[config.mk]
export PLATFORM = ihp-sg13g2
export DESIGN_NAME = write_dest_tracker
export DESIGN_NICKNAME = d
export VERILOG_FILES = /design/src/rtl/write_dest_tracker_pkg.sv /design/src/rtl/write_dest_tracker_dest_decode.sv /design/src/rtl/write_dest_tracker.sv
export SDC_FILE = /design/constraint.sdc
export NUM_CORES = 1
export LEC_CHECK = 0
export BUFFER_PORTS_ARGS = -buffer_cell sg13g2_buf_1
export CAP_MARGIN = 30
export CORE_AREA = 18 18 109 112
export DETAILED_ROUTE_END_ITERATION = 10
export DIE_AREA = 0 0 127 130
export GPL_ROUTABILITY_DRIVEN = 0
export PLACE_DENSITY = 0.53
export SLEW_MARGIN = 20
export SYNTH_ARGS = -nofsm -noshare
export SYNTH_HDL_FRONTEND = slang
export SYNTH_SLANG_ARGS = --single-unit
export TNS_END_PERCENT = 30
[constraint.sdc]
create_clock -name clk -period 2.2 [get_ports clk]
set_clock_uncertainty 0.2 [all_clocks]
set_input_delay 0.11 -clock clk [delete_from_list [all_inputs] [get_ports clk]]
set_output_delay 0.11 -clock clk [all_outputs]
set_load 0.05 [all_outputs]
[src/rtl/write_dest_tracker_pkg.sv]
// Opcode, funct and REGIMM-rt encodings of the MIPS-I subset the destination
// tracker recognises, with small opcode-class helpers.
package write_dest_tracker_pkg;

    localparam logic [5:0] OP_SPECIAL = 6'd0;
    localparam logic [5:0] OP_REGIMM  = 6'd1;
    localparam logic [5:0] OP_J       = 6'd2;
    localparam logic [5:0] OP_JAL     = 6'd3;
    localparam logic [5:0] OP_BEQ     = 6'd4;
    localparam logic [5:0] OP_BNE     = 6'd5;
    localparam logic [5:0] OP_BLEZ    = 6'd6;
    localparam logic [5:0] OP_BGTZ    = 6'd7;
    localparam logic [5:0] OP_ADDI    = 6'd8;
    localparam logic [5:0] OP_ADDIU   = 6'd9;
    localparam logic [5:0] OP_SLTI    = 6'd10;
    localparam logic [5:0] OP_SLTIU   = 6'd11;
    localparam logic [5:0] OP_ANDI    = 6'd12;
    localparam logic [5:0] OP_ORI     = 6'd13;
    localparam logic [5:0] OP_XORI    = 6'd14;
    localparam logic [5:0] OP_LUI     = 6'd15;

    localparam logic [5:0] FN_SLL   = 6'd0;
    localparam logic [5:0] FN_SRL   = 6'd2;
    localparam logic [5:0] FN_SRA   = 6'd3;
    localparam logic [5:0] FN_SLLV  = 6'd4;
    localparam logic [5:0] FN_SRLV  = 6'd6;
    localparam logic [5:0] FN_SRAV  = 6'd7;
    localparam logic [5:0] FN_JR    = 6'd8;
    localparam logic [5:0] FN_JALR  = 6'd9;
    localparam logic [5:0] FN_MFHI  = 6'd16;
    localparam logic [5:0] FN_MTHI  = 6'd17;
    localparam logic [5:0] FN_MFLO  = 6'd18;
    localparam logic [5:0] FN_MTLO  = 6'd19;
    localparam logic [5:0] FN_MULT  = 6'd24;
    localparam logic [5:0] FN_MULTU = 6'd25;
    localparam logic [5:0] FN_DIV   = 6'd26;
    localparam logic [5:0] FN_DIVU  = 6'd27;
    localparam logic [5:0] FN_ADD   = 6'd32;
    localparam logic [5:0] FN_ADDU  = 6'd33;
    localparam logic [5:0] FN_SUB   = 6'd34;
    localparam logic [5:0] FN_SUBU  = 6'd35;
    localparam logic [5:0] FN_AND   = 6'd36;
    localparam logic [5:0] FN_OR    = 6'd37;
    localparam logic [5:0] FN_XOR   = 6'd38;
    localparam logic [5:0] FN_NOR   = 6'd39;
    localparam logic [5:0] FN_SLT   = 6'd42;
    localparam logic [5:0] FN_SLTU  = 6'd43;

    localparam logic [4:0] RT_BLTZ   = 5'd0;
    localparam logic [4:0] RT_BGEZ   = 5'd1;
    localparam logic [4:0] RT_BLTZAL = 5'd16;
    localparam logic [4:0] RT_BGEZAL = 5'd17;

    localparam logic [4:0] REG_RA = 5'd31;
    localparam int         CNT_W  = 4;

    // LB LH LWL LW LBU LHU LWR
    function automatic logic is_load_op(input logic [5:0] op);
        return op inside {6'd32, 6'd33, 6'd34, 6'd35, 6'd36, 6'd37, 6'd38};
    endfunction

    // SB SH SWL SW SWR
    function automatic logic is_store_op(input logic [5:0] op);
        return op inside {6'd40, 6'd41, 6'd42, 6'd43, 6'd46};
    endfunction

endpackage

[src/rtl/write_dest_tracker_dest_decode.sv]
// Combinational decode of destination register, load flag, LO/HI access and
// source-register use for one instruction word.
module dest_decode
    import write_dest_tracker_pkg::*;
(
    input  logic [31:0] instruction,
    output logic [4:0]  dest,
    output logic        is_load,
    output logic        lohi_wr,
    output logic        lohi_rd,
    output logic        uses_rs,
    output logic        uses_rt,
    output logic        illegal
);
    logic [5:0] op, fn;
    logic [4:0] rt, rd;
    logic       unused_shamt;

    assign op = instruction[31:26];
    assign rt = instruction[20:16];
    assign rd = instruction[15:11];
    assign fn = instruction[5:0];
    assign unused_shamt = ^instruction[10:6];

    always_comb begin
        dest    = 5'd0;
        is_load = 1'b0;
        lohi_wr = 1'b0;
        lohi_rd = 1'b0;
        uses_rs = 1'b1;
        uses_rt = 1'b0;
        illegal = 1'b0;
        case (op)
            OP_SPECIAL: begin
                uses_rt = 1'b1;
                dest    = rd;
                case (fn)
                    FN_JR:             dest = 5'd0;
                    FN_MULT, FN_MULTU: lohi_wr = 1'b1;
                    FN_MFHI, FN_MFLO:  lohi_rd = 1'b1;
                    FN_SLL, FN_SRL, FN_SRA, FN_SLLV, FN_SRLV, FN_SRAV,
                    FN_JALR, FN_MTHI, FN_MTLO, FN_DIV, FN_DIVU,
                    FN_ADD, FN_ADDU, FN_SUB, FN_SUBU, FN_AND, FN_OR,
                    FN_XOR, FN_NOR, FN_SLT, FN_SLTU: ;
                    default:           illegal = 1'b1;
                endcase
            end
            OP_REGIMM: begin
                case (rt)
                    RT_BLTZ, RT_BGEZ:     ;
                    RT_BLTZAL, RT_BGEZAL: dest = REG_RA;
                    default:              illegal = 1'b1;
                endcase
            end
            OP_J:   uses_rs = 1'b0;
            OP_JAL: begin
                uses_rs = 1'b0;
                dest    = REG_RA;
            end
            OP_BEQ, OP_BNE:   uses_rt = 1'b1;
            OP_BLEZ, OP_BGTZ: ;
            OP_ADDI, OP_ADDIU, OP_SLTI, OP_SLTIU, OP_ANDI, OP_ORI, OP_XORI:
                dest = rt;
            OP_LUI: begin
                dest    = rt;
                uses_rs = 1'b0;
            end
            default: begin
                if (is_load_op(op)) begin
                    dest    = rt;
                    is_load = 1'b1;
                end else if (is_store_op(op)) begin
                    uses_rt = 1'b1;
                end else begin
                    illegal = 1'b1;
                end
            end
        endcase
        // An unrecognised word travels as a pure bubble: no dest, no sources.
        if (illegal) begin
            dest    = 5'd0;
            is_load = 1'b0;
            lohi_wr = 1'b0;
            lohi_rd = 1'b0;
            uses_rs = 1'b0;
            uses_rt = 1'b0;
        end
    end

endmodule

[src/rtl/write_dest_tracker.sv]
// Tracks in-flight destinations from issue to writeback, stalls issue on RAW
// and LO/HI hazards, and times the multi-cycle MULT busy window.
module write_dest_tracker
    import write_dest_tracker_pkg::*;
#(
    parameter int DEPTH    = 3,
    parameter int MULT_LAT = 4,
    parameter int FWD      = 1
) (
    input  logic        clk,
    input  logic        reset,
    input  logic        issue_valid,
    input  logic [31:0] instruction,
    input  logic        flush,
    output logic        stall,
    output logic        illegal,
    output logic        wb_valid,
    output logic [4:0]  wb_reg,
    output logic        lohi_busy,
    output logic        lohi_done
);
    localparam int STAGE_W   = 7;
    localparam int E_LOAD    = 0;
    localparam int E_DEST_LO = 1;
    localparam int E_DEST_HI = 5;
    localparam int E_VALID   = 6;

    // With forwarding only a load in stage 0 can hurt; without it every stage
    // but the one writing back this cycle (write-first register file).
    localparam logic [DEPTH-1:0] HAZ_MASK = (FWD != 0) ? DEPTH'(1)
                                                       : DEPTH'((1 << (DEPTH - 1)) - 1);

    logic [DEPTH-1:0][STAGE_W-1:0] stage;
    logic [STAGE_W-1:0]            new_entry;
    logic [DEPTH-1:0]              hit;
    logic [4:0]                    dest, rs, rt;
    logic                          is_load, lohi_wr, lohi_rd, uses_rs, uses_rt, dec_illegal;
    logic                          hazard, lohi_stall, accept;
    logic [CNT_W-1:0]              lohi_cnt;
    logic                          unused_ins;

    assign rs = instruction[25:21];
    assign rt = instruction[20:16];
    assign unused_ins = ^{instruction[31:26], instruction[15:0]};

    dest_decode u_dec (
        .instruction (instruction),
        .dest        (dest),
        .is_load     (is_load),
        .lohi_wr     (lohi_wr),
        .lohi_rd     (lohi_rd),
        .uses_rs     (uses_rs),
        .uses_rt     (uses_rt),
        .illegal     (dec_illegal)
    );

    // Entries are only marked valid for a nonzero dest, so $0 never matches.
    always_comb begin
        hit = '0;
        for (int i = 0; i < DEPTH; i++) begin
            hit[i] = stage[i][E_VALID] && (FWD == 0 || stage[i][E_LOAD]) &&
                     ((uses_rs && stage[i][E_DEST_HI:E_DEST_LO] == rs) ||
                      (uses_rt && stage[i][E_DEST_HI:E_DEST_LO] == rt));
        end
    end

    assign hazard     = |(hit & HAZ_MASK);
    assign lohi_stall = (lohi_wr || lohi_rd) && lohi_busy;
    assign stall      = issue_valid && (hazard || lohi_stall);
    assign illegal    = issue_valid && dec_illegal;
    assign accept     = issue_valid && !stall && !flush;
    assign new_entry  = accept ? {dest != 5'd0, dest, is_load} : '0;

    always_ff @(posedge clk or posedge reset) begin
        if (reset) begin
            stage <= '0;
        end else if (flush) begin
            stage <= '0;
        end else begin
            stage <= {stage[DEPTH-2:0], new_entry};
        end
    end

    assign wb_valid = stage[DEPTH-1][E_VALID];
    assign wb_reg   = stage[DEPTH-1][E_DEST_HI:E_DEST_LO];

    // Flush leaves the counter alone: an accepted MULT always completes.
    always_ff @(posedge clk or posedge reset) begin
        if (reset) begin
            lohi_cnt  <= '0;
            lohi_busy <= 1'b0;
            lohi_done <= 1'b0;
        end else begin
            lohi_done <= 1'b0;
            if (accept && lohi_wr) begin
                lohi_cnt  <= CNT_W'(MULT_LAT);
                lohi_busy <= 1'b1;
            end else if (lohi_cnt != '0) begin
                lohi_cnt <= lohi_cnt - 1'b1;
                if (lohi_cnt == CNT_W'(1)) begin
                    lohi_busy <= 1'b0;
                    lohi_done <= 1'b1;
                end
            end
        end
    end

endmodule

-- After elaboration in Yosys (flattened, before gate mapping)
Index checks and enable logic that the tools add are counted.
- add/sub/neg operators: 1
- equal/unequal tests: 58
- mux-type cells: 35
- reduce and logical (&&, ||, !) cells: 37
- operator list (cell ; count):
    6-bit == test (second input constant) ; 22
    6-bit by 4-bit == test with 1-bit output (second input constant) ; 10
    6-bit by 5-bit == test with 1-bit output (second input constant) ; 8
    6-bit by 3-bit == test with 1-bit output (second input constant) ; 7
    26-bit OR reduction ; 1
    5-bit case mux with 5 select lines ; 1
    6-bit by 2-bit == test with 1-bit output (second input constant) ; 4
    1-bit 2-to-1 mux ; 24
    21-bit 2-to-1 mux ; 1
    5-bit 2-to-1 mux ; 4
    16-bit OR reduction ; 1
    14-bit OR reduction ; 1
    13-bit OR reduction ; 1
    6-bit zero test ; 2
    5-bit == test ; 2
    5-bit == test (second input constant) ; 2
    1-bit logical AND ; 10
    5-bit nonzero test ; 2
    4-bit 2-to-1 mux ; 2
    8-bit OR reduction ; 1
    7-bit 2-to-1 mux ; 1
    7-bit nonzero test ; 1
    6-bit by 1-bit == test with 1-bit output (second input constant) ; 1
    2-bit OR reduction ; 3
    14 further kinds ; 19
- flip-flop bits (word level): 27
- bits of input ports: 36
- output and inout port bits: 10
- word-level logic and storage cells: 137

-- Logic depth before layout (Yosys ltp)
Gate-level depths: netlist of the first run.
- depth in word-level cells: 17
- mapped depth: 7
- gate-level depth less buffers: 6

-- Cells and area by module
A second synthesis of the first run with hierarchy kept.
- cells, all modules: 148
- area total of the unflattened synthesis: 2501.9 um^2
- by module, submodules not included (module ; times used ; cells an instance ; area an instance (um^2) ; seq. area each (um^2)):
    write_dest_tracker ; 1 ; 91 ; 1943.2 ; 1224.7
    dest_decode ; 1 ; 57 ; 558.6 ; 0.0

-- Worst setup path before layout of the first run
Ideal clock, no wire load.
- kind: register to output
- from: register stage[1] (netlist name)
- to: output port stall
- arrival time: 1.176 ns
- required time: 1.890 ns
- slack: 0.714 ns
- stages on the path, launching flop included: 8
- buffers on the path: 1
- cell sequence: dfrbpq_1 -> xnor2_1 -> nand4_1 -> nor3_1 -> a22oi_1 -> or2_1 -> buf_8 -> a21oi_1
- cells in the longest elaborated chain, start to end: 6
- elaborated cells between the ends (all ways): 8
- classes of those cells: eq/ne: 2; reduce/logical: 6
- ends and longest elaborated chain (element ; line ; source):
    from (decl) ; write_dest_tracker.sv:33 ; logic [DEPTH-1:0][STAGE_W-1:0] stage;
    from (signal assigned) ; write_dest_tracker.sv:80 ; stage <= {stage[DEPTH-2:0], new_entry};
    5-bit == test (on tied branches) ; write_dest_tracker.sv:62, write_dest_tracker.sv:63 ;
    1-bit logical AND (on tied branches) ; write_dest_tracker.sv:62, write_dest_tracker.sv:63 ;
    1-bit logical OR * ; write_dest_tracker.sv:62 ; ((uses_rs && stage[i][E_DEST_HI:E_DEST_LO] == rs) ||
    1-bit logical AND * ; write_dest_tracker.sv:61 ; hit[i] = stage[i][E_VALID] && (FWD == 0 || stage[i][E_LOAD]) &&
    1-bit logical OR * ; write_dest_tracker.sv:69 ; assign stall = issue_valid && (hazard || lohi_stall);
    1-bit logical AND * ; write_dest_tracker.sv:69 ;
    to (decl) ; write_dest_tracker.sv:15 ; output logic stall,
Every way passes the cells marked *; elsewhere a longest branch is shown, timed or not.

-- Worst setup path in the final report of the first run
- from: input port instruction[30]
- to: output port stall
- cells in the longest elaborated chain, start to end: 11
- elaborated cells between the ends (all ways): 55
- classes of those cells: eq/ne: 27; mux: 13; reduce/logical: 15
- ends and longest elaborated chain (element ; line ; source):
    from (decl) ; write_dest_tracker.sv:13 ; input logic [31:0] instruction,
    6-bit == test ; write_dest_tracker_pkg.sv:64 ; return op inside {6'd40, 6'd41, 6'd42, 6'd43, 6'd46};
    5-bit nonzero test ; write_dest_tracker_pkg.sv:64 ;
    1-bit 2-to-1 mux ; write_dest_tracker_dest_decode.sv:72 ; end else if (is_store_op(op)) begin
    1-bit 2-to-1 mux ; write_dest_tracker_dest_decode.sv:69 ; if (is_load_op(op)) begin
    1-bit case mux with 3 select lines / 1-bit case mux with 2 select lines (equally long branches) ; write_dest_tracker_dest_decode.sv:33 ; case (op)
    1-bit 2-to-1 mux ; write_dest_tracker_dest_decode.sv:80 ; if (illegal) begin
    1-bit logical AND (on tied branches) ; write_dest_tracker.sv:62, write_dest_tracker.sv:63 ;
    1-bit logical OR ; write_dest_tracker.sv:62 ;
    1-bit logical AND ; write_dest_tracker.sv:61 ;
    1-bit logical OR * ; write_dest_tracker.sv:69 ;
    1-bit logical AND * ; write_dest_tracker.sv:69 ;
Marks and branches as above.

==> results of run 1 <==
## power by group through the flow
| stage | clock network [µW] | registers, µW | logic, µW |
|---|---|---|---|
| floorplan | 0 | 626 | 33.9 |
| global route | 209 | 616 | 84.2 |
| CTS | 190 | 617 | 75.3 |
| detailed placement | 0 | 625 | 64.1 |
| finish | 181 | 617 | 74.7 |
| global placement | 0 | 625 | 63.9 |
## cells in the final DEF (no fill, tap or decap), drive strengths merged, types with 3 or more instances in the layout
cell and count:
a221oi 6, or2 3, nor2b 16, xnor2 8
and2 5, a22oi 3, nand2 6, inv 9
dlygate4sd3 11, nand2b 6, nor2 12, nand3 3
dfrbpq 25, o21ai 6, a21oi 8, nor3 10
nor4 3, buf 49
## area by class of cell
type,count,share of cell area [%]
Timing Repair Buffer,55,16.96
Sequential cell,25,41.64
Clock inverter,3,0.5552
Clock buffer,5,2.468
Inverter,6,1.110
Multi-Input combinational cell,108,37.26
## cells by family (layout without fill, tap and decap cells)
group	Yosys count	in the layout	share of synthesized area, %
compound gates	25	25	11.20
simple gates	71	71	26.44
mux	2	2	1.494
xor+xnor	10	10	5.975
flops	25	25	50.41
buf+inv	14	69	4.481
## metal layers
| layer | GRT usage (%) | routed length [µm] | vias up |
|---|---|---|---|
| Metal1 | - | - | 634 |
| Metal2 | 10.45 | 2518 | 460 |
| Metal3 | 5.764 | 1891 | 6 |
| Metal4 | 0 | 33 | 0 |
| Metal5 | 0 | 0 | - |
## how the worst min path moves through the flow
stage | from | end | slack [ns] | cells after the start
final | reset | lohi_done | 0.03 | 2
after global routing | instruction[20] | stage[5] | 0.03 | 3
after CTS | instruction[20] | stage[5] | 0.02 | 3
after detailed placement | stage[9] | wb_reg[1] | 0.05 | 1
after global placement | stage[12] | wb_reg[4] | 0.05 | 1
after floorplan | flush | stage[8] | -0.04 | 1
## stage by stage
| stage | std cells | total power, µW | util [%] |
|---|---|---|---|
| after floorplan | 147 | 659.5 | - |
| after global placement | 183 | 689.3 | 32.47 |
| after detailed placement | 183 | 689.5 | 32.47 |
| after CTS | 202 | 881.5 | 35.74 |
| after global routing | 202 | 908.9 | 35.74 |
| final | 202 | 872.6 | 35.74 |
==> reports/qor.csv, run 1 <==
metric;value;unit
outcome;finished clean;
worst_r2r_startpoint;stage[1];
clock_latency;0.19;ns
clock-sinks;25;
pwr-share-clk;20.7;%
postCtsResizedCells;0;
grt_usage;3.930;%
p_seq_share;70.7;%
max-cap-violations;0;
cp_top_family;simple AND/OR/NAND/NOR gates;
die_area;0.01651;mm²
clk_pin_slew;0.04;ns
cp_num_buf_inv;3;
multi_input_area;0.001096;mm²
die_h;130;µm
ant_nets;0;
drcViolationCount;0;
ioPinCount;46;
power.internal;739.9;µW
cp_slowest_cell;dlygate4sd3_1;
htreeDepth;2;
crit_cells;9;
synth_nets;183;
crit_type;in -> out;
max_stage_delay;0.35;ns
overflow;0;
drv_fanout;0;
synth.distinct_cells;26;
area_delta_synth_final;21.06;%
hpwlAfterDp;3595;µm
cts_max_path_buffers;2;
crit_path_end_kind;primary output;
root_buffer;buf_4;
drt_pass1_iterations;4;
grt_pass1_vias;1163;
r2r_cells;7;
place_ws;0.4693;ns
max_clock_freq;0.4900;GHz
final-hold-violation-count;0;
tightest_slew;0.2423;ns
postCtsSetupBuffers;0;
largest_reg_flops;13;
synth_top_area_share;50.41;%
setup_viol;0;
drive_gt1_share;2.475;%
rsz0062_at_grt;false;
initialDrtViolationCount;55;
p_comb_share;8.6;%
synth_flop_cell;dfrbpq_1;
yosysMostFrequentCell;dfrbpq_1;
synthTopCellsByArea;dfrbpq_1 50%, nor2b_1 6.0%, xnor2_1 4.8%, nor3_1 3.7%, a221oi_1 3.6%;
cp-startpoint;instruction[30];
final_cell_area;0.002941;mm²
cts_made_buffers;5;
fillers;546;
power_density;296.7;mW/mm²
ys_seq_area_share;50.41;%
synth_common_cells;25 x dfrbpq_1, 16 x nor2b_1, 12 x nor2_1;
seq_area;0.001225;mm²
setup_tns;0;ns
hold_path_class;in -> async;
nWellTaps;0;
ys_ff_latch;25;
setup_ws;0.1593;ns
finalCriticalPeriod;2.041;ns
die_w;127;µm
r2r_end;stage[0];
critical_path_arrival;1.73;ns
antenna_found_initial;0;
ys_warn_count;1;
power.leakage;0.3396;µW
coreArea;0.008230;mm²
antennaDiodeCount;0;
start_util;29.52;%
holdBufCountCts;11;
synth_area_leader_cell;dfrbpq_1;
placed_area;0.002673;mm²
fp-row-count;24;
grt_max_degree;9;
fin_nets;237;
crit_fanout;7;
cts_tree;done;
vdd_drop_max;1808;µV
final_max_slew_viol_count;0;
cp_common_cell;buf_1;
port_buffers;40;
wirelength;4443;µm
path_cells;dlygate4sd3_1 -> buf_1 -> or4_1 -> or3_1 -> nand2b_1 -> o21ai_1 -> or2_1 -> a21oi_1 -> buf_1;
slew_headroom;90.34;%
power.net_switching;132.3;µW
whs;0.02786;ns
synth_area_per_cell;16.53;µm²
crit_required;1.89;ns
vias;1100;
viasPerCell;5.446;
syn_inst;147;
r2r_setup_slack;0.56;ns
switching_share;15.17;%
critPathLaunchType;input pin;
wl_per_cell;22.00;µm
syn_area;0.002429;mm²
grt_pass1_wl;7308;µm
worstSetupEndpoint;stall;
fin_crit_sh;92.76;%
Note: power is estimated with default switching activity, not from simulation.
==> run 2, diff against run 1 <==
--- a/config.mk
+++ b/config.mk
@@ -8,6 +8,7 @@
 export BUFFER_PORTS_ARGS = -buffer_cell sg13g2_buf_1
 export CAP_MARGIN = 30
 export CORE_AREA = 18 18 109 112
+export CTS_CLUSTER_SIZE = 7
 export DETAILED_ROUTE_END_ITERATION = 10
 export DIE_AREA = 0 0 127 130
 export GPL_ROUTABILITY_DRIVEN = 0
==> constraint.sdc (replaced) <==
create_clock -name clk -period 2.47 [get_ports clk]
set_clock_uncertainty 0.2 [all_clocks]
set_input_delay 0.1235 -clock clk [delete_from_list [all_inputs] [get_ports clk]]
set_output_delay 0.1235 -clock clk [all_outputs]
set_load 0.05 [all_outputs]
==> reports/qor.csv, run 2 (synthesized netlist as in run 1, its figures left out) <==
metric;value;unit
drive_gt1_share;2.513;%
die_w;127;µm
outcome;finished clean;
cts_made_buffers;5;
final-hold-violation-count;0;
fp-row-count;24;
setup_tns;0;ns
overflow;0;
hold_start;instruction[18];
rsz0062_at_grt;false;
setup_viol;0;
crit_required;2.15;ns
largest_reg_flops;13;
power.leakage;0.3396;µW
root_buffer;buf_4;
final_cell_area;0.002892;mm²
final_cell_mix;44 x buf_1, 25 x dfrbpq_1, 16 x nor2b_1;
crit_path_end_kind;primary output;
max_stage_delay;0.35;ns
slew_headroom;90.05;%
drcViolationCount;0;
final_max_slew_viol_count;0;
finalCriticalPeriod;2.074;ns
hold_path_class;in -> reg;
placed_area;0.002673;mm²
antenna_found_initial;0;
ioPinCount;46;
postCtsResizedCells;0;
die_area;0.01651;mm²
max-cap-violations;0;
cts_max_path_buffers;2;
power.net_switching;117.7;µW
clock-sinks;25;
cp_num_buf_inv;3;
viasPerCell;5.362;
power_density;267.7;mW/mm²
wirelength;4330;µm
vias;1067;
area_delta_synth_final;19.04;%
max_clock_freq;0.4822;GHz
p_seq_share;71.0;%
cp_slowest_cell;dlygate4sd3_1;
critical_path_arrival;1.75;ns
clk_pin_slew;0.05;ns
path_cells;dlygate4sd3_1 -> buf_1 -> or4_1 -> or3_1 -> nand2b_1 -> o21ai_1 -> or2_1 -> a21oi_1 -> buf_1;
tightest_slew;0.2496;ns
port_buffers;40;
clock_latency;0.19;ns
fillers;557;
whs;0.01311;ns
grt_usage;3.770;%
htreeDepth;2;
vdd_drop_max;968.3;µV
crit_type;in -> out;
drt_pass1_iterations;4;
final_core_util;35.14;%
start_util;29.52;%
final_common_cell;buf_1;
cp_common_cell;buf_1;
grt_pass1_wl;7063;µm
ant_nets;0;
fin_crit_sh;83.96;%
initialDrtViolationCount;66;
worst_r2r_startpoint;stage[1];
hpwlAfterDp;3551;µm
fin_nets;234;
nWellTaps;0;
antennaDiodeCount;0;
cts_tree;done;
pwr-share-clk;20.8;%
p_comb_share;8.2;%
grt_max_degree;9;
cp-startpoint;instruction[30];
coreArea;0.008230;mm²
power.internal;656.3;µW
drv_fanout;0;
cp_top_family;simple AND/OR/NAND/NOR gates;
grt_pass1_vias;1159;
crit_fanout;7;
switching_share;15.20;%
wl_per_cell;21.76;µm
critPathLaunchType;input pin;
die_h;130;µm
[run 2: worst min-delay path: stages]
cell	delay [ns]
buf_1	0.08
a221oi_1	0.13
nor2_1	0.04
[run 2: through the flow]
stage	setup slack (ns)	cells	power (µW)
after floorplan	0.9701	147	587.4
after global placement	0.7355	183	614.0
after detailed placement	0.7174	183	614.2
after CTS	0.3693	199	781.6
after global routing	0.2537	199	802.3
final	0.3963	199	774.4
[run 2: timing repair]
action | CTS | global route
hold buffers | 8 | 0
endpoints found under the setup margin | 0 | 0
hold endpoints to repair | 12 | 0
setup buffers | 0 | 0
[run 2: final cells by class]
type                            count  area (µm²)  share of cell area (%)
Clock inverter                      3       16.33                  0.5646
Inverter                            6       32.66                   1.129
Sequential cell                    25        1225                   42.35
Multi-Input combinational cell    108        1096                   37.89
Timing Repair Buffer               52       450.0                   15.56
Clock buffer                        5       72.58                   2.509
[run 2: power by group through the flow]
| stage | clock network, µW | registers, µW | logic [µW] |
|---|---|---|---|
| global route | 183 | 549 | 70.6 |
| detailed placement | 0 | 557 | 57.1 |
| floorplan | 0 | 557 | 30.2 |
| CTS | 168 | 549 | 64.2 |
| global placement | 0 | 557 | 57.0 |
| finish | 161 | 550 | 63.4 |
[run 2: worst paths after layout]
| path | slack [ns] | cells past startpoint | to |
|---|---|---|---|
| max reg2reg | 0.84 | 7 | stage[0] |
| max in group asynchronous | 1.56 | 4 | stage[0] |
| min reg2reg | 0.06 | 1 | wb_reg[2] |
| min in group asynchronous | 0.04 | 2 | wb_reg[0] |
| min | 0.01 | 3 | stage[3] |
| max | 0.40 | 9 | stall |
[run 2: routing by layer]
layer,track usage [%],vias up,routed length (µm)
Metal1,-,630,-
Metal2,9.501,433,2496
Metal3,5.939,4,1808
Metal4,0,0,25
Metal5,0,-,0
==> run 3, diff against run 2 <==
--- a/config.mk
+++ b/config.mk
@@ -12,7 +12,7 @@
 export DETAILED_ROUTE_END_ITERATION = 10
 export DIE_AREA = 0 0 127 130
 export GPL_ROUTABILITY_DRIVEN = 0
-export PLACE_DENSITY = 0.53
+export PLACE_DENSITY = 0.55
 export SLEW_MARGIN = 20
 export SYNTH_ARGS = -nofsm -noshare
 export SYNTH_HDL_FRONTEND = slang
==> constraint.sdc (replaced) <==
create_clock -name clk -period 1.8 [get_ports clk]
set_clock_uncertainty 0.2 [all_clocks]
set_input_delay 0.09 -clock clk [delete_from_list [all_inputs] [get_ports clk]]
set_output_delay 0.09 -clock clk [all_outputs]
set_load 0.05 [all_outputs]
==> reports/qor.csv, run 3 (synthesized netlist as in run 1, its figures left out) <==
metric;value;unit
nWellTaps;0;
root_buffer;buf_4;
setup_ws;0.1472;ns
crit_required;1.51;ns
htreeDepth;2;
area_delta_synth_final;22.85;%
r2r_cells;8;
die_h;130;µm
cts_max_path_buffers;2;
power_density;358.4;mW/mm²
cts_made_buffers;5;
route.metal3.wl;2066;µm
r2r_setup_slack;0.17;ns
crit_path_end_kind;primary output;
dr_wl_metal4;7;µm
final_cell_mix;44 x buf_1, 25 x dfrbpq_1, 16 x nor2b_1;
fp-row-count;24;
dp_cells;184;
wl_per_cell;21.68;µm
hold_path_depth;3;
hpwlAfterDp;3631;µm
stdcell_count;205;
max_clock_freq;0.6050;GHz
drcViolationCount;0;
setup_tns;0;ns
vias;1105;
place_ws;0.2084;ns
grt_use_metal3;6.507;%
crit_fanout;7;
overflow;0;
path_cells;xnor2_1 -> nand4_1 -> nor3_2 -> a22oi_1 -> or2_2 -> a21oi_1 -> buf_2;
antennaDiodeCount;0;
fin_nets;240;
die_area;0.01651;mm²
rsz0062_at_grt;false;
wl_metal2;2370;µm
hold_path_class;in -> reg;
final_common_cell;buf_1;
tightest_slew;0.2352;ns
port_buffers;40;
cts_tree;done;
grt.metal2_usage;9.334;%
ant_nets;0;
critical_path_arrival;1.36;ns
setup_viol;0;
globalRoute.busiestLayer;Metal2;
drive_gt1_share;4.390;%
max_stage_delay;0.21;ns
clock-sinks;25;
outcome;finished clean;
grt_pass1_vias;1220;
initialDrtViolationCount;46;
r2r_end;stage[0];
finalCriticalPeriod;1.653;ns
vdd_drop_max;1936;µV
final-hold-violation-count;0;
final_core_util;36.27;%
cp_top_family;simple AND/OR/NAND/NOR gates;
start_util;29.52;%
crit_type;reg -> out;
fin_crit_sh;91.82;%
slew_headroom;90.62;%
clock_latency;0.19;ns
antenna_found_initial;0;
coreArea;0.008230;mm²
critPathLaunchType;register;
hold_start;instruction[16];
ioPinCount;46;
use_metal4;0;%
fillers;566;
grt_pass1_wl;7315;µm
grt_usage;3.893;%
cp_slowest_cell;dfrbpq_1;
viasPerCell;5.390;
largest_reg_flops;13;
hold_end;stage[1];
drt_pass1_iterations;4;
cp_num_buf_inv;1;
drv_fanout;0;
power.leakage;0.3338;µW
die_w;127;µm
final_max_slew_viol_count;0;
max-cap-violations;0;
worst_r2r_startpoint;stage[2];
clk_pin_slew;0.04;ns
wirelength;4444;µm
grt_max_degree;9;
==> run 3: changes by cell type in the layout (fill, tap and decap cells not counted), sizes merged <==
cell	before	now
buf	49	51
dlygate4sd3	8	12
==> run 3: worst reg2reg max path: stages, from the launching register on <==
cell,delay [ns]
dfrbpq_1,0.21
xnor2_1,0.11
nand4_1,0.15
nor3_2,0.13
a22oi_1,0.11
buf_1,0.10
o21ai_1,0.08
nor3_1,0.05
dlygate4sd3_1,0.37
==> run 3: timing repair <==
| item | in CTS | in global routing |
|---|---|---|
| setup buffers | 0 | 1 |
| endpoints found under the hold margin | 13 | 0 |
| hold buffers | 12 | 0 |
| endpoints found under the setup margin | 0 | 1 |
| resized for setup | 0 | 3 |
==> run 3: final cells by class <==
| class | count | area (µm²) | area share, % |
|---|---|---|---|
| multi-input cells | 108 | 1105 | 37.02 |
| repair buffers | 58 | 533.4 | 17.87 |
| clock inverters | 3 | 16.33 | 0.5471 |
| clock buffers | 5 | 72.58 | 2.432 |
| flip-flops and latches | 25 | 1225 | 41.03 |
| inverters | 6 | 32.66 | 1.094 |
==> run 3: power by group <==
part           internal (µW)  switching [µW]
registers                753            1.10
logic                   45.6            48.4
clock network            108             114
total                    906             163
==> run 3: metal layers <==
layer | vias to the layer above | share of wire, %
Metal5 | - | 0
Metal4 | 0 | 0.16
Metal3 | 2 | 46
Metal2 | 463 | 53
Metal1 | 640 | -
==> run 3: through the flow <==
step	total power [µW]	hold WS [ns]	cell area, µm²
finish	1070	0.01031	2985
floorplan	806.0	-0.05722	2429
CTS	1080	0.007569	2967
global route	1107	0.04231	2985
global placement	843.8	0.04781	2682
detailed placement	843.8	0.04776	2682
==> run 3: worst max-delay path by stage <==
stage / start / endpoint / slack (ns) / cells past startpoint
global route: stage[1] / stall / 0.01 / 7
floorplan: stage[1] / stall / 0.33 / 7
CTS: stage[1] / stall / 0.03 / 7
detailed placement: instruction[28] / stall / 0.21 / 8
finish: stage[2] / stall / 0.15 / 7
global placement: instruction[28] / stall / 0.22 / 8
